### config.mk
export PLATFORM = asap7
export DESIGN_NAME = cla_seq_adder_flat
export DESIGN_NICKNAME = d
export VERILOG_FILES = /design/src/rtl/cla_seq_adder_if.sv /design/src/rtl/cla_seq_adder.sv /design/src/flat_wrapper.sv
export SDC_FILE = /design/constraint.sdc
export NUM_CORES = 1
export LEC_CHECK = 0
export BUFFER_PORTS_ARGS = -buffer_cell BUFx2_ASAP7_75t_R
export CAP_MARGIN = 15
export CELL_PAD_IN_SITES_DETAIL_PLACEMENT = 0
export CELL_PAD_IN_SITES_GLOBAL_PLACEMENT = 2
export CORE_ASPECT_RATIO = 1.1
export CORE_MARGIN = 1.5
export CORE_UTILIZATION = 41
export CORNER = TC
export DETAILED_ROUTE_END_ITERATION = 10
export PLACE_DENSITY_LB_ADDON = 0.1
export SLEW_MARGIN = 0
export SYNTH_ARGS = -nofsm -noshare
export SYNTH_HDL_FRONTEND = slang
export SYNTH_HIERARCHICAL = 1
export SYNTH_MINIMUM_KEEP_SIZE = 0
export SYNTH_SLANG_ARGS = --single-unit
### constraint.sdc
# times in ps, capacitances in fF
create_clock -name clk -period 1100 [get_ports clk]
set_clock_uncertainty 15 [all_clocks]
set_input_delay 220 -clock clk [delete_from_list [all_inputs] [get_ports clk]]
set_output_delay 220 -clock clk [all_outputs]
set_load 1 [all_outputs]
### src/rtl/cla_seq_adder_if.sv
// Request/result bundle for cla_seq_adder: valid/ready request carrying the
// operands, valid/ready result carrying sum and carry-out, plus a busy flag.
interface cla_seq_adder_if #(
   parameter int WIDTH = 16
);
   logic             in_valid;
   logic             in_ready;
   logic [WIDTH-1:0] a;
   logic [WIDTH-1:0] b;
   logic             cin;
   logic             out_valid;
   logic             out_ready;
   logic [WIDTH-1:0] sum;
   logic             cout;
   logic             busy;

   modport master (
      output in_valid, a, b, cin, out_ready,
      input  in_ready, out_valid, sum, cout, busy
   );

   modport slave (
      input  in_valid, a, b, cin, out_ready,
      output in_ready, out_valid, sum, cout, busy
   );
endinterface

### src/rtl/cla_seq_adder.sv
// Multi-cycle WIDTH-bit adder: one shared 4-bit carry look-ahead adder is
// applied to one nibble per cycle, LSB first, with the carry registered between passes.
module cla4 (
   input  logic [3:0] a,
   input  logic [3:0] b,
   input  logic       c0,
   output logic [3:0] s,
   output logic       cout
);
   logic [3:0] p;
   logic [3:0] g;
   logic [3:0] c;

   assign p = a ^ b;
   assign g = a & b;

   assign c[0] = c0;
   assign c[1] = g[0] | (p[0] & c0);
   assign c[2] = g[1] | (p[1] & g[0]) | (p[1] & p[0] & c0);
   assign c[3] = g[2] | (p[2] & g[1]) | (p[2] & p[1] & g[0]) | (p[2] & p[1] & p[0] & c0);
   assign cout = g[3] | (p[3] & g[2]) | (p[3] & p[2] & g[1]) | (p[3] & p[2] & p[1] & g[0])
               | (p[3] & p[2] & p[1] & p[0] & c0);
   assign s = p ^ c;
endmodule

module cla_seq_adder #(
   parameter int WIDTH = 16
) (
   input  logic           clk,
   input  logic           rst_n,
   cla_seq_adder_if.slave bus
);
   localparam int NIB = WIDTH / 4;
   localparam int CW  = $clog2(NIB);
   localparam logic [CW-1:0] LAST = CW'(NIB - 1);

   generate
      if ((WIDTH % 4) != 0 || WIDTH < 8) begin : g_bad_width
         $error("cla_seq_adder: WIDTH must be a multiple of 4 and at least 8");
      end
      if ($bits(bus.sum) != WIDTH) begin : g_bad_if_width
         $error("cla_seq_adder: interface WIDTH does not match module WIDTH");
      end
   endgenerate

   typedef enum logic [1:0] {
      IDLE,
      RUN,
      DONE
   } state_t;

   state_t           state_reg;
   state_t           state_next;
   logic [WIDTH-1:0] a_reg;
   logic [WIDTH-1:0] b_reg;
   logic [WIDTH-1:0] sum_reg;
   logic             carry_reg;
   logic             cout_reg;
   logic [CW-1:0]    cnt_reg;

   logic [CW+1:0]    nib_sel;
   logic [3:0]       cla_s;
   logic             cla_cout;
   logic             last_nib;

   // Bit offset of the current nibble is simply the counter times four.
   assign nib_sel  = {cnt_reg, 2'b00};
   assign last_nib = (cnt_reg == LAST);

   cla4 u_cla (
      .a    (a_reg[nib_sel +: 4]),
      .b    (b_reg[nib_sel +: 4]),
      .c0   (carry_reg),
      .s    (cla_s),
      .cout (cla_cout)
   );

   always_ff @(posedge clk or negedge rst_n) begin
      if (!rst_n) begin
         state_reg <= IDLE;
      end else begin
         state_reg <= state_next;
      end
   end

   always_comb begin
      state_next    = state_reg;
      bus.in_ready  = 1'b0;
      bus.out_valid = 1'b0;
      bus.busy      = 1'b0;
      case (state_reg)
         IDLE: begin
            bus.in_ready = 1'b1;
            if (bus.in_valid) begin
               state_next = RUN;
            end
         end
         RUN: begin
            bus.busy = 1'b1;
            if (last_nib) begin
               state_next = DONE;
            end
         end
         DONE: begin
            bus.busy      = 1'b1;
            bus.out_valid = 1'b1;
            if (bus.out_ready) begin
               state_next = IDLE;
            end
         end
         default: begin
            state_next = IDLE;
         end
      endcase
   end

   always_ff @(posedge clk or negedge rst_n) begin
      if (!rst_n) begin
         a_reg     <= '0;
         b_reg     <= '0;
         sum_reg   <= '0;
         carry_reg <= 1'b0;
         cout_reg  <= 1'b0;
         cnt_reg   <= '0;
      end else begin
         case (state_reg)
            IDLE: begin
               if (bus.in_valid) begin
                  a_reg     <= bus.a;
                  b_reg     <= bus.b;
                  carry_reg <= bus.cin;
                  cnt_reg   <= '0;
               end
            end
            RUN: begin
               sum_reg[nib_sel +: 4] <= cla_s;
               carry_reg             <= cla_cout;
               // Counter parks on the last nibble; it is reloaded on the next accept.
               if (last_nib) begin
                  cout_reg <= cla_cout;
               end else begin
                  cnt_reg <= cnt_reg + CW'(1);
               end
            end
            default: begin
            end
         endcase
      end
   end

   assign bus.sum  = sum_reg;
   assign bus.cout = cout_reg;
endmodule

### src/flat_wrapper.sv
// flat-port wrapper written by rule: the top's interface ports become plain ports
module cla_seq_adder_flat 
#(
   parameter int WIDTH = 16
)
  (clk, rst_n, bus_in_valid, bus_a, bus_b, bus_cin, bus_out_ready, bus_in_ready, bus_out_valid, bus_sum, bus_cout, bus_busy);
  cla_seq_adder_if #(.WIDTH(WIDTH)) bus_i ();
  input  logic clk;
  input  logic rst_n;
  input wire logic [$bits(bus_i.in_valid)-1:0] bus_in_valid;
  input wire logic [$bits(bus_i.a)-1:0] bus_a;
  input wire logic [$bits(bus_i.b)-1:0] bus_b;
  input wire logic [$bits(bus_i.cin)-1:0] bus_cin;
  input wire logic [$bits(bus_i.out_ready)-1:0] bus_out_ready;
  output wire logic [$bits(bus_i.in_ready)-1:0] bus_in_ready;
  output wire logic [$bits(bus_i.out_valid)-1:0] bus_out_valid;
  output wire logic [$bits(bus_i.sum)-1:0] bus_sum;
  output wire logic [$bits(bus_i.cout)-1:0] bus_cout;
  output wire logic [$bits(bus_i.busy)-1:0] bus_busy;
  assign bus_i.in_valid = bus_in_valid;
  assign bus_i.a = bus_a;
  assign bus_i.b = bus_b;
  assign bus_i.cin = bus_cin;
  assign bus_i.out_ready = bus_out_ready;
  assign bus_in_ready = bus_i.in_ready;
  assign bus_out_valid = bus_i.out_valid;
  assign bus_sum = bus_i.sum;
  assign bus_cout = bus_i.cout;
  assign bus_busy = bus_i.busy;
  cla_seq_adder #(.WIDTH(WIDTH)) u_core (.clk(clk), .rst_n(rst_n), .bus(bus_i));
endmodule
### asap7_excerpts/config.mk
# Excerpt of asap7/config.mk
# The design's config.mk overrides what is set with ?=.
export DONT_USE_CELLS          = *x1p*_ASAP7* *xp*_ASAP7*
export DONT_USE_CELLS          += SDF* ICG*
export PLACE_DENSITY ?= 0.60
export MIN_ROUTING_LAYER       ?= M2
export MIN_CLK_ROUTING_LAYER   ?= M4
export MAX_ROUTING_LAYER       ?= M7
### asap7_excerpts/tech.lef
# Excerpt of asap7/lef/asap7_tech_1x_201209.lef
LAYER M2
  TYPE ROUTING ;
  DIRECTION HORIZONTAL ;
  WIDTH 0.018 ;
  PITCH 0.045 0.036 ;
END M2
LAYER M3
  TYPE ROUTING ;
  DIRECTION VERTICAL ;
  PITCH 0.036 ;
  WIDTH 0.018 ;
END M3
LAYER M4
  TYPE ROUTING ;
  DIRECTION HORIZONTAL ;
  PITCH 0.048 ;
  WIDTH 0.024 ;
END M4
LAYER M5
  TYPE ROUTING ;
  DIRECTION VERTICAL ;
  PITCH 0.048 ;
  WIDTH 0.024 ;
END M5
LAYER M6
  TYPE ROUTING ;
  DIRECTION HORIZONTAL ;
  PITCH 0.064 ;
  WIDTH 0.032 ;
END M6
LAYER M7
  TYPE ROUTING ;
  DIRECTION VERTICAL ;
  PITCH 0.064 ;
  WIDTH 0.032 ;
  TYPE ROUTING ;
  DIRECTION VERTICAL ;
END M7
# Excerpt of asap7/lef/asap7sc7p5t_28_R_1x_220121a.lef
SITE asap7sc7p5t
  CLASS CORE ;
  SIZE 0.054 BY 0.270 ;
END asap7sc7p5t
### asap7_excerpts/setRC.tcl
# Excerpt of asap7/setRC.tcl
# Resistance in kohm and capacitance in fF, per um of wire. Final timing uses extracted values instead.
set_layer_rc -layer M2 -resistance 4.62311E-02 -capacitance 1.84542E-01
set_layer_rc -layer M3 -resistance 3.63251E-02 -capacitance 1.53955E-01
set_layer_rc -layer M4 -resistance 2.03083E-02 -capacitance 1.89434E-01
set_layer_rc -layer M5 -resistance 1.93005E-02 -capacitance 1.71593E-01
set_layer_rc -layer M6 -resistance 1.18619E-02 -capacitance 1.76146E-01
set_layer_rc -layer M7 -resistance 1.25311E-02 -capacitance 1.47030E-01
set_wire_rc -signal -resistance 3.23151E-02 -capacitance 1.73323E-01
set_wire_rc -clock -resistance 5.13971E-02 -capacitance 1.44549E-01
### asap7_excerpts/cells.lib
/* Parts of the Liberty data used for synthesis and timing (excerpt, values as in the source). It
   holds, for a selection of cell families, the type with the most total area after synthesis of the
   first run. It also covers part of the worst setup path after synthesis of the first run. Delay
   tables are given for some arcs of that path, cut to the rows and columns near its slews and
   loads. Where several tables fit an arc's edges, the slowest sets its delay; tables that set no
   delay on this path are left out. The other tables are samples, cut to their first index points.
   All files have the units and conditions of the first. Everything else is left out. */
/* asap7/lib/NLDM/asap7sc7p5t_AO_RVT_TT_nldm_211120.lib.gz */
library (asap7sc7p5t_AO_RVT_TT_nldm_211120) {
  delay_model : table_lookup;
  capacitive_load_unit (1,ff);
  leakage_power_unit : "1pW";
  time_unit : "1ps";
  voltage_unit : "1V";
  input_threshold_pct_fall : 50;
  input_threshold_pct_rise : 50;
  nom_temperature : 25;
  nom_voltage : 0.7;
  output_threshold_pct_fall : 50;
  output_threshold_pct_rise : 50;
  slew_lower_threshold_pct_fall : 10;
  slew_lower_threshold_pct_rise : 10;
  slew_upper_threshold_pct_fall : 90;
  slew_upper_threshold_pct_rise : 90;
  operating_conditions (PVT_0P7V_25C) {
    process : 1;
    temperature : 25;
    voltage : 0.7;
  }
  cell (AO21x1_ASAP7_75t_R) {
    area : 0.08748;
    leakage_power () {
      value : 121.333;
    }
    pin (Y) {
      direction : output;
      function : "(A1 * A2) + (B)";
      max_capacitance : 46.08;
    }
    pin (A1) {
      direction : input;
      capacitance : 0.556025;
    }
    pin (A2) {
      direction : input;
      capacitance : 0.57002;
    }
    pin (B) {
      direction : input;
      capacitance : 0.570737;
    }
  }
}
/* asap7/lib/NLDM/asap7sc7p5t_INVBUF_RVT_TT_nldm_220122.lib.gz */
library (asap7sc7p5t_INVBUF_RVT_TT_nldm_211120) {
  lu_table_template (delay_template_7x7_x1) {
    variable_1 : input_net_transition;
    variable_2 : total_output_net_capacitance;
  }
  cell (BUFx2_ASAP7_75t_R) {
    area : 0.0729;
    pin (Y) {
      direction : output;
      function : "A";
      max_capacitance : 92.16;
      timing () {
        related_pin : "A";
        timing_sense : positive_unate;
        timing_type : combinational;
        cell_fall (delay_template_7x7_x1) {
          index_1 ("10, 20, 40");
          index_2 ("2.88, 5.76");
          values ( \
            "23.2247, 28.4881", \
            "26.8191, 32.0155", \
            "33.4216, 38.7057" \
          );
        }
      }
    }
    pin (A) {
      direction : input;
      capacitance : 0.534279;
    }
  }
  cell (INVx1_ASAP7_75t_R) {
    area : 0.04374;
    pin (Y) {
      direction : output;
      function : "!A";
      max_capacitance : 46.08;
      timing () {
        related_pin : "A";
        timing_sense : negative_unate;
        timing_type : combinational;
        cell_fall (delay_template_7x7_x1) {
          index_1 ("40, 80");
          index_2 ("0.72, 1.44, 2.88, 5.76");
          values ( \
            "13.269, 17.8226, 24.5832, 35.049", \
            "17.3575, 23.7179, 33.1966, 47.1425" \
          );
        }
      }
    }
    pin (A) {
      direction : input;
      capacitance : 0.619928;
    }
  }
}
/* asap7/lib/NLDM/asap7sc7p5t_OA_RVT_TT_nldm_211120.lib.gz */
library (asap7sc7p5t_OA_RVT_TT_nldm_211120) {
  lu_table_template (delay_template_7x7_x1) {
    variable_1 : input_net_transition;
    variable_2 : total_output_net_capacitance;
  }
  cell (OA211x2_ASAP7_75t_R) {
    area : 0.11664;
    pin (Y) {
      direction : output;
      function : "(A1 * B * C) + (A2 * B * C)";
      max_capacitance : 92.16;
      timing () {
        related_pin : "C";
        timing_sense : positive_unate;
        timing_type : combinational;
        when : "(A1 * A2 * B)";
        cell_fall (delay_template_7x7_x1) {
          index_1 ("20, 40");
          index_2 ("1.44, 2.88");
          values ( \
            "42.104, 46.1781", \
            "49.774, 53.8421" \
          );
        }
      }
    }
    pin (A1) {
      direction : input;
      capacitance : 0.488092;
    }
    pin (A2) {
      direction : input;
      capacitance : 0.516908;
    }
    pin (B) {
      direction : input;
      capacitance : 0.393812;
    }
    pin (C) {
      direction : input;
      capacitance : 0.404454;
    }
  }
}
/* asap7/lib/NLDM/asap7sc7p5t_SEQ_RVT_TT_nldm_220123.lib */
library (asap7sc7p5t_SEQ_RVT_TT_nldm_220123) {
  power_lut_template (passive_power_template_7x1) {
    variable_1 : input_transition_time;
  }
  cell (DFFASRHQNx1_ASAP7_75t_R) {
    area : 0.37908;
    leakage_power () {
      value : 288.555;
    }
    pin (QN) {
      direction : output;
      function : "IQN";
      max_capacitance : 46.08;
    }
    pin (CLK) {
      direction : input;
      capacitance : 0.462899;
      internal_power () {
        when : "(!D * !RESETN * !SETN * !QN)";
        rise_power (passive_power_template_7x1) {
          index_1 ("5, 10, 20");
          values ( \
            "0.267014, 0.264108, 0.259228" \
          );
        }
      }
    }
    pin (D) {
      direction : input;
      capacitance : 0.561679;
    }
    pin (RESETN) {
      direction : input;
      capacitance : 0.73979;
    }
    pin (SETN) {
      direction : input;
      capacitance : 1.07945;
    }
    ff (IQN,IQNN) {
      clear : "!SETN";
      clocked_on : "CLK";
      next_state : "!D";
      preset : "!RESETN";
    }
  }
}
/* asap7/lib/NLDM/asap7sc7p5t_SIMPLE_RVT_TT_nldm_211120.lib.gz */
library (asap7sc7p5t_SIMPLE_RVT_TT_nldm_211120) {
  lu_table_template (delay_template_7x7_x1) {
    variable_1 : input_net_transition;
    variable_2 : total_output_net_capacitance;
  }
  cell (MAJx2_ASAP7_75t_R) {
    area : 0.13122;
    pin (Y) {
      direction : output;
      function : "(A * B) + (A * C) + (B * C)";
      max_capacitance : 92.16;
      timing () {
        related_pin : "A";
        timing_sense : positive_unate;
        timing_type : combinational;
        when : "(B * !C)";
        cell_fall (delay_template_7x7_x1) {
          index_1 ("5, 10, 20");
          index_2 ("1.44, 2.88");
          values ( \
            "25.9085, 29.4575", \
            "27.2903, 30.8403", \
            "30.4606, 34.0096" \
          );
        }
      }
    }
    pin (A) {
      direction : input;
      capacitance : 0.597618;
    }
    pin (B) {
      direction : input;
      capacitance : 1.12771;
    }
    pin (C) {
      direction : input;
      capacitance : 0.95901;
    }
  }
  cell (NOR2x1_ASAP7_75t_R) {
    area : 0.08748;
    leakage_power () {
      value : 82.0628;
    }
    pin (Y) {
      direction : output;
      function : "(!A * !B)";
      max_capacitance : 46.08;
    }
    pin (A) {
      direction : input;
      capacitance : 1.00136;
    }
    pin (B) {
      direction : input;
      capacitance : 1.01718;
    }
  }
  cell (XNOR2x1_ASAP7_75t_R) {
    area : 0.17496;
    pin (Y) {
      direction : output;
      function : "(A * B) + (!A * !B)";
      max_capacitance : 46.08;
      timing () {
        related_pin : "A";
        timing_sense : negative_unate;
        timing_type : combinational;
        when : "!B";
        cell_rise (delay_template_7x7_x1) {
          index_1 ("10, 20, 40");
          index_2 ("1.44, 2.88");
          values ( \
            "14.4858, 20.2449", \
            "17.8738, 23.5471", \
            "23.2889, 30.1788" \
          );
        }
      }
    }
    pin (A) {
      direction : input;
      capacitance : 1.51956;
    }
    pin (B) {
      direction : input;
      capacitance : 1.51635;
    }
  }
}
* Use of the excerpt's cells after synthesis of the first run *
cells by type
  cell              count  area of all instances (um^2)
  DFFASRHQNx1       54     20.470
  AO21x1            49     4.287
  NOR2x1            25     2.187
  INVx1             35     1.531
  OA211x2           8      0.933
  MAJx2             3      0.394
  BUFx2             5      0.364
  XNOR2x1           1      0.175
  other types (23)  98     10.541
  all cells         278    40.882

* Cell delays on the worst setup path before layout of the first run *
Ideal clock, no wire load.

start of the path
  path kind = reg2reg
  clock arrival at the launching flip-flop = 0.0 ps

arcs
  cell         timing arc  transitions  slew at the input (ps)  load (fF)  arc delay (ps)  output arrival (ps)
  DFFASRHQNx1  CLK->QN     rise->rise   0.0                     3.00       63.8            63.8
  INVx1        A->Y        rise->fall   40.3                    3.07       25.3            89.2
  BUFx2        A->Y        fall->fall   29.0                    4.57       32.8            122.0
  OA211x2      C->Y        fall->fall   20.2                    0.57       39.7            161.7
  AO21x1       B->Y        fall->fall   12.6                    2.00       27.8            189.5
  FAx1         B->CON      fall->rise   18.2                    2.11       35.8            225.3
  INVx1        A->Y        rise->fall   56.5                    0.60       14.1            239.4
  MAJx2        A->Y        fall->fall   16.0                    0.96       28.0            267.4
  MAJx2        C->Y        fall->fall   10.7                    2.48       31.5            298.9
  XNOR2x1      A->Y        fall->rise   15.8                    2.20       19.5            318.3
  AND5x1       E->Y        rise->rise   27.4                    0.56       42.9            361.2
  AO21x1       B->Y        rise->rise   15.5                    0.56       16.5            377.7

at the end point
  arrival time = 377.7 ps
  data required time = 1065.8 ps
  path slack = 688.1 ps

==> impl_metrics.ini, run 1 <==
[placement]
placedInstanceArea_um2 = 47.6
hpwl_um = 583
portBuffers = 56
globalplace.congestion = 0.507
dp_slack_ps = 607
dp_cells = 447

[die]
initial_utilization_pct = 41.9
ios = 57
dieArea_um2 = 169
die_w_um = 12.5
core_region_area_um2 = 97.5
die_h_um = 13.5
core.rowCount = 38

[pwr]
ir_drop_mv = 2.13
p_leak_nw = 29.1
power.density_nw_per_um2 = 7160

[worst_hold_path]
hold_path_startpoint = u_core/carry_reg
hold_path_class = reg2reg

[synth]
synth_top_area_share_pct = 50.1
ys_ff_latch = 54
synth_cell_types = 31
synthTopCellsByCount = DFFASRHQNx1 (54), AO21x1 (49), INVx1 (35), NOR2x1 (25)
synth_area_leaders = DFFASRHQNx1 (50%), AO21x1 (10%), NOR2x1 (5.3%), INVx1 (3.7%), AO21x2 (2.5%)
synth-async-reset-ratio_pct = 100
yosysMostFrequentCell = DFFASRHQNx1
synth_warnings = 34
ys_seq_area_share_pct = 50.1
synth_cells = 278
mappedNetlistArea_um2 = 40.9
synth_top_cell_by_area = DFFASRHQNx1
ys.flop_type = DFFASRHQNx1
syn_avg_cell_area_um2 = 0.147

[finish]
areaGrowthSynthToFinish_pct = 18.4
stdcell_area_um2 = 48.4
final_cells = 455
final_nets = 417
antenna_cells = 0
drive_above_1_share_pct = 30.3

[sta]
slew_viol_final = 0
setup_slack_ps = 575
worstMarginPinSlew_ps = 255
finalSetupViolCount = 0
fin_hold_ws_ps = 41.9
hold_viol = 0
timing.fmax_mhz = 1910
relSlewSlack_pct = 20.3
min_period_ps = 525
finalCritPeriodShare_pct = 47.7
finalSetupTns_ps = 0
rsz0062_at_grt = false

[worst_setup_path]
rrSetupSlack_ps = 608
reg2reg_depth = 7
crit_cells = 3
cp-start-kind = flop
worst-endpoint-arrival_ps = 290
slowest_delay_ps = 129
reg2reg_from = u_core/cnt_reg[0]
cp_max_fo = 20
cp_top_family = flip-flops
startpoint = u_core/state_reg[1]
slowest_stage = DFFASRHQNx1
r2r-end = u_core/bus.sum[5]
cp_num_buf_inv = 2
worstPathRequired_ps = 865
path_cells = INVx1, AND2x2, BUFx2
crit_path_end_kind = output port
crit_type = reg2out
crit_path_end = bus_out_valid

[cts]
cts_made_buffers = 5
cts_tree = built
clock_latency_ps = 58
cts.htree.levels = 2
cts_resized = 0
cts_setup_buffers = 0
cts.sinks = 54
max-clock-path-buffers = 2
hold_buffers = 0
path_clk_slew_ps = 46
clockRootBuffer = BUFx2

[global_route]
grt_pass1_vias = 2608
gr-usage-all-layers_pct = 5.90
globalRouteOverflowTotal = 0
grt_max_degree = 58
grt_pass1_wl_um = 1280

[detailed_routing]
wl_m3_um = 365
dr.first_iter.drc_count = 50
wl_per_cell_um = 1.71
drcViolationCount = 0
via_per_inst = 6.00
wl_m4_um = 55
first_pass_iters = 3
wl_m2_um = 321
wl_um = 779
ant_nets = 0
dr_total_vias = 2730

[outcome]
status = finished clean

[flow_run]
max-cap-violations = 0
layout make-up:
| cell class | instances | area, um^2 |
|---|---|---|
| Multi-Input combinational cell | 169 | 16.7 |
| Tap cell | 76 | 2.22 |
| Fill cell | 589 | 49.1 |
| Clock buffer | 8 | 0.816 |
| Tie cell | 54 | 2.36 |
| Timing Repair Buffer | 57 | 4.17 |
| Sequential cell | 54 | 20.5 |
| Inverter | 37 | 1.65 |
worst reg2reg max path: stages, from the launching register on:
cell and delay [ps]:
DFFASRHQNx1 107, INVx1 68, OA211x2 66, AO21x1 28, FAx1 38, FAx1 92, AND5x1 50, AO21x1 18
worst min path at each step:
stage / to / slack [ps] / cells after the start
floorplan: u_core/carry_reg / 40 / 1
global placement: u_core/carry_reg / 44 / 1
detailed placement: u_core/carry_reg / 42 / 1
CTS: u_core/carry_reg / 41 / 1
global route: u_core/carry_reg / 42 / 1
finish: u_core/carry_reg / 42 / 1
metal layers:
metal,vias up,GRT usage [%],part of all wire (%)
M6,0,0,0
M7,-,0,0
M1,1052,-,-
M4,30,2.65,7.1
M5,0,2.26,4.7
M3,113,11.3,47
M2,1535,13.0,41
power breakdown:
| part | leakage [nW] | switching (W) | internal [W] |
|---|---|---|---|
| clock | 0.955 | 0.0000176 | 0.0000124 |
| sequential | 9.17 | 0.0000226 | 0.0000969 |
| combinational | 19.0 | 0.0000987 | 0.0000983 |
stage by stage:
step / util (%) / total power [W]
floorplan: - / 0.000297
global placement: 48.8 / 0.000319
detailed placement: 48.8 / 0.000321
CTS: 49.6 / 0.000350
global route: 49.6 / 0.000363
finish: 49.6 / 0.000346
logic make-up after synthesis:
| kind of cell | synth area share [%] |
|---|---|
| compound gates | 19.5 |
| simple gates | 17.4 |
| buf+inv | 8.92 |
| flops | 50.1 |
| xor+xnor | 2.00 |
| fa+ha+maj | 1.96 |
| other cells | 0.107 |
cells in the final DEF, fill, tap and decap left out, drive strengths merged, types with 2 or more instances in the layout:
cell type and count:
AND5 4, AO21 59, OR2 8, OAI21 8, TIEHI 54, AND4 4
FA 2, OA21 3, BUF 65, DFFASRHQN 54, OR4 2, AND3 12
OA211 8, INV 37, AND2 11, AOI21 2, NOR2 25, XNOR2 4
NAND2 10, MAJ 3
No activity file was read; power rests on OpenSTA's default activity.
==> inputs of run 2 (changes only) <==
CORE_UTILIZATION = 38   (was 41)
clock period = 540 ps   (was 1100 ps; I/O delays follow)
==> run 2 against run 1 <==
Net effect:
- clock power is 120% higher
- largest cell class unchanged
- power is 110% higher
- final cell count is 0.66% higher
- sequential power is 100% higher
- wire length is 4.4% higher
- via count is 0.84% lower
- largest power group unchanged
- first-iteration DRC count is 30% higher
- register-to-register slack worse by 500 ps
- global-route usage is 0.28 points lower
- worst setup slack worse by 460 ps
- worst hold slack better by 0.12 ps
==> impl_metrics.ini, run 2 (synthesis results as in run 1) <==
[outcome]
status = finished clean

[finish]
multi_input_area_um2 = 16.7
final_nets = 418
drive_above_1_share_pct = 30.5
regArea_um2 = 20.5
final_common_cell = BUFx2
n_fill_cell = 600
layout_common_cells = BUFx2 (61), DFFASRHQNx1 (54), TIEHIx1 (54), AO21x1 (49), INVx1 (35)
areaGrowthSynthToFinish_pct = 18.9
stdcell_area_um2 = 48.6
antenna_cells = 0

[pwr]
swShare_pct = 40.0
p_clk_share_pct = 9.1
p_seq_share_pct = 33.7
switching_power_w = 0.000285
p_comb_share_pct = 57.2
power.total_w = 0.000712
power.density_nw_per_um2 = 14600
p_int_w = 0.000427
p_leak_nw = 29.3
ir_drop_mv = 3.51

[sta]
min_period_ps = 428
finalCritPeriodShare_pct = 79.3
finalSetupViolCount = 0
relSlewSlack_pct = 21.7
timing.fmax_mhz = 2340
setup_slack_ps = 112
worstMarginPinSlew_ps = 250
hold_viol = 0
finalSetupTns_ps = 0
fin_hold_ws_ps = 42.0
slew_viol_final = 0
rsz0062_at_grt = false

[detailed_routing]
wl_per_cell_um = 1.78
wl_um = 813
dr.first_iter.drc_count = 65
first_pass_iters = 2
dr_total_vias = 2707
ant_nets = 0
drcViolationCount = 0
via_per_inst = 5.91

[global_route]
gr-usage-all-layers_pct = 5.62
grt_pass1_vias = 2526
globalRouteOverflowTotal = 0
grt_max_degree = 58
grt_pass1_wl_um = 1300

[worst_setup_path]
crit_type = reg2reg
cp_top_family = flip-flops
worst-endpoint-arrival_ps = 457
crit_path_end_kind = flop
worstPathRequired_ps = 569
cp-start-kind = flop
path_cells = BUFx3, NAND2x1, OA211x2, AO21x1, INVx1, FAx1, AND5x1, AO21x1
cp_max_fo = 28
cpMostUsedCell = AO21x1
slowest_stage = DFFASRHQNx1
cp_num_buf_inv = 2
slowest_delay_ps = 96

[die]
dieArea_um2 = 179
core_region_area_um2 = 103
ios = 57
initial_utilization_pct = 39.5
die_w_um = 12.9
core.rowCount = 39
die_h_um = 13.9

[placement]
portBuffers = 56
globalplace.congestion = 0.538
hpwl_um = 606
placedInstanceArea_um2 = 47.7
dp_slack_ps = 118

[cts]
cts_resized = 0
cts_tree = built
hold_buffers = 0
cts_made_buffers = 5
cts.sinks = 54
max-clock-path-buffers = 2
cts_setup_buffers = 0
clock_latency_ps = 60
cts.htree.levels = 2
clockRootBuffer = BUFx2
path_clk_slew_ps = 49

[worst_hold_path]
hold_path_class = reg2reg

[flow_run]
max-cap-violations = 0
[run 2: cell count changes in the layout (fill, tap and decap cells not counted), sizes merged]
cell	previous run	this run
BUF	65	66
[run 2: layout make-up]
cell class | count | area share, %
well taps | 78 | 4.68
inverters | 37 | 3.39
clock buffers | 8 | 1.83
multi-input cells | 169 | 34.4
tie cells | 54 | 4.86
repair buffers | 58 | 8.76
flip-flops and latches | 54 | 42.1
[run 2: layer usage]
layer	vias up	track usage [%]	wire (um)
M7	-	0	0
M6	0	0	0
M5	0	1.91	30
M2	1513	12.5	341
M4	31	2.14	47
M3	110	11.0	393
M1	1053	-	-
[run 2: worst reg2reg max path, delay by kind of cell, from the launching register on]
family / cells / stage delay [ps]
DFF: 1 / 96
AOI/OAI and AO/OA: 3 / 82
buffers and inverters: 2 / 76
adders and majority gates: 1 / 75
and+or+nand+nor: 2 / 68
[run 2: final timing paths]
path / startpoint / cells past startpoint / slack (ps) / to
max in group asynchronous: rst_n / 1 / 379 / u_core/bus.sum[5]
worst max-delay path: u_core/cnt_reg[1] / 8 / 112 / u_core/bus.sum[5]
min in group asynchronous: rst_n / 1 / 73 / u_core/b_reg[10]
worst min register to register: u_core/carry_reg / 1 / 42 / u_core/carry_reg
worst max register to register: u_core/cnt_reg[1] / 8 / 112 / u_core/bus.sum[5]
worst min-delay path: u_core/carry_reg / 1 / 42 / u_core/carry_reg
[run 2: power by group through the flow]
| stage | combinational (W) | clock, W | sequential (W) |
|---|---|---|---|
| global placement | 0.000407 | 0 | 0.000245 |
| global route | 0.000431 | 0.0000688 | 0.000244 |
| finish | 0.000407 | 0.0000648 | 0.000240 |
| floorplan | 0.000375 | 0 | 0.000231 |
| detailed placement | 0.000410 | 0 | 0.000245 |
| CTS | 0.000411 | 0.0000662 | 0.000241 |
[run 2: stage by stage]
step	instances	util, %
floorplan	331	-
finish	458	47.0
CTS	458	47.0
global placement	450	46.1
global route	458	47.0
detailed placement	450	46.1
==> inputs of run 3 (changes only) <==
clock period = 395 ps   (was 540 ps; I/O delays follow)
==> run 3 against run 2 <==
Net effect:
- cell area rose by 3.0%
- non-clock buffer count rose by 14
- fmax rose by 9.4%
- critical path depth rose by 2
- register-to-register slack got worse by 110 ps
- worst hold slack got worse by 27 ps
- final cell count rose by 3.1%
- critical path type unchanged
==> impl_metrics.ini, run 3 (synthesis results as in run 1) <==
[sta]
setup_slack_ps = 3.72
relSlewSlack_pct = 26.2
worstMarginPinSlew_ps = 236
hold_viol = 0
finalSetupViolCount = 0
timing.fmax_mhz = 2560
rsz0062_at_grt = true
finalCritPeriodShare_pct = 99.1
finalSetupTns_ps = 0
slew_viol_final = 0
min_period_ps = 391

[finish]
drive_above_1_share_pct = 33.8
areaGrowthSynthToFinish_pct = 22.5
final_common_cell = BUFx2
final_nets = 432
antenna_cells = 0
layout_common_cells = BUFx2 (63), DFFASRHQNx1 (54), TIEHIx1 (54), AO21x1 (49), INVx1 (34)
post-route-util_pct = 48.4
n_fill_cell = 585

[worst_setup_path]
worst-endpoint-arrival_ps = 421
crit_type = reg2reg
crit_path_end = u_core/bus.sum[5]
cp_max_fo = 6
rrSetupSlack_ps = 4
cp-start-kind = flop
worstPathRequired_ps = 424
r2r-end = u_core/bus.sum[5]
startpoint = u_core/cnt_reg[1]
crit_path_end_kind = flop
reg2reg_from = u_core/cnt_reg[1]
reg2reg_depth = 10

[outcome]
status = finished clean

[global_route]
grt_pass1_vias = 2591
gr-usage-all-layers_pct = 5.62
busiest_layer = M2
globalRouteOverflowTotal = 0
m2_usage_pct = 12.3
grt_max_degree = 55
m4_usage_pct = 2.07
grt_pass1_wl_um = 1300
use_m3_pct = 11.2

[worst_hold_path]
whs_path_depth = 2
hold_path_class = in2reg

[cts]
cts.sinks = 54
path_clk_slew_ps = 47
cts.htree.levels = 2
cts_made_buffers = 5
cts_tree = built
clockRootBuffer = BUFx2
max-clock-path-buffers = 2
clock_latency_ps = 60
hold_buffers = 0

[detailed_routing]
first_pass_iters = 3
dr_total_vias = 2745
wl_per_cell_um = 1.71
drcViolationCount = 0
via_per_inst = 5.82
ant_nets = 0
wl_um = 809
dr.first_iter.drc_count = 35

[placement]
hpwl_um = 612
dp_slack_ps = 8.65
globalplace.congestion = 0.527
portBuffers = 56

[die]
die_w_um = 12.9
die_h_um = 13.9
ios = 57
core.rowCount = 39
initial_utilization_pct = 39.5
dieArea_um2 = 179
core_region_area_um2 = 103

[pwr]
ir_drop_mv = 5.43
p_leak_nw = 31.0
power.density_nw_per_um2 = 20400
power.total_w = 0.00102

[flow_run]
max-cap-violations = 0
==> run 3: metal layers <==
layer	vias up	wire length [um]	share of wire, %
M6	0	0	0
M1	1082	-	-
M7	-	0	0
M5	0	33	4.1
M2	1509	321	40
M4	29	57	7.0
M3	125	396	49
==> run 3: worst max-delay path: stages (launching register included) <==
cell and delay, ps:
DFFASRHQNx1 77, BUFx6f 27, NAND2x2 9, OA211x2 38, AO21x1 28, FAx1 30
BUFx3 27, FAx1 42, BUFx3 29, AND5x2 36, AO21x1 17
==> run 3: worst min path at each step <==
stage,startpoint,to
after CTS,bus_b[10],u_core/b_reg[10]
after global placement,u_core/carry_reg,u_core/carry_reg
after floorplan,u_core/carry_reg,u_core/carry_reg
after detailed placement,u_core/carry_reg,u_core/carry_reg
final,bus_b[10],u_core/b_reg[10]
after global routing,bus_b[10],u_core/b_reg[10]
==> run 3: final cells by class <==
| cell class | instances | area (um^2) | area share (%) |
|---|---|---|---|
| clock buffer | 8 | 0.816 | 1.63 |
| inverter | 37 | 1.66 | 3.32 |
| multi-input combinational | 169 | 17.0 | 33.9 |
| sequential | 54 | 20.5 | 40.9 |
| tap | 78 | 2.27 | 4.54 |
| tie | 54 | 2.36 | 4.72 |
| timing repair buffer | 72 | 5.53 | 11.0 |
==> run 3: report_power, final <==
group	total (W)	internal (W)	switching, W
clock	0.0000834	0.0000345	0.0000490
combinational	0.000622	0.000315	0.000307
sequential	0.000316	0.000270	0.0000465
==> run 3: timing repair <==
action / 4_1_cts / 5_1_grt
setup buffers: 2 / 2
cloned: 0 / 1
endpoints found under the setup margin: 1 / 4
resized for setup: 0 / 2
pin swaps: 0 / 9
==> run 3: through the flow <==
step / area (um^2) / std cells / hold WS [ps]
CTS: 49.6 / 469 / 12.9
finish: 50.1 / 472 / 14.7
global route: 50.1 / 472 / 9.89
detailed placement: 48.6 / 459 / 44.1
floorplan: 43.3 / 331 / 40.4
global placement: 48.6 / 459 / 43.3
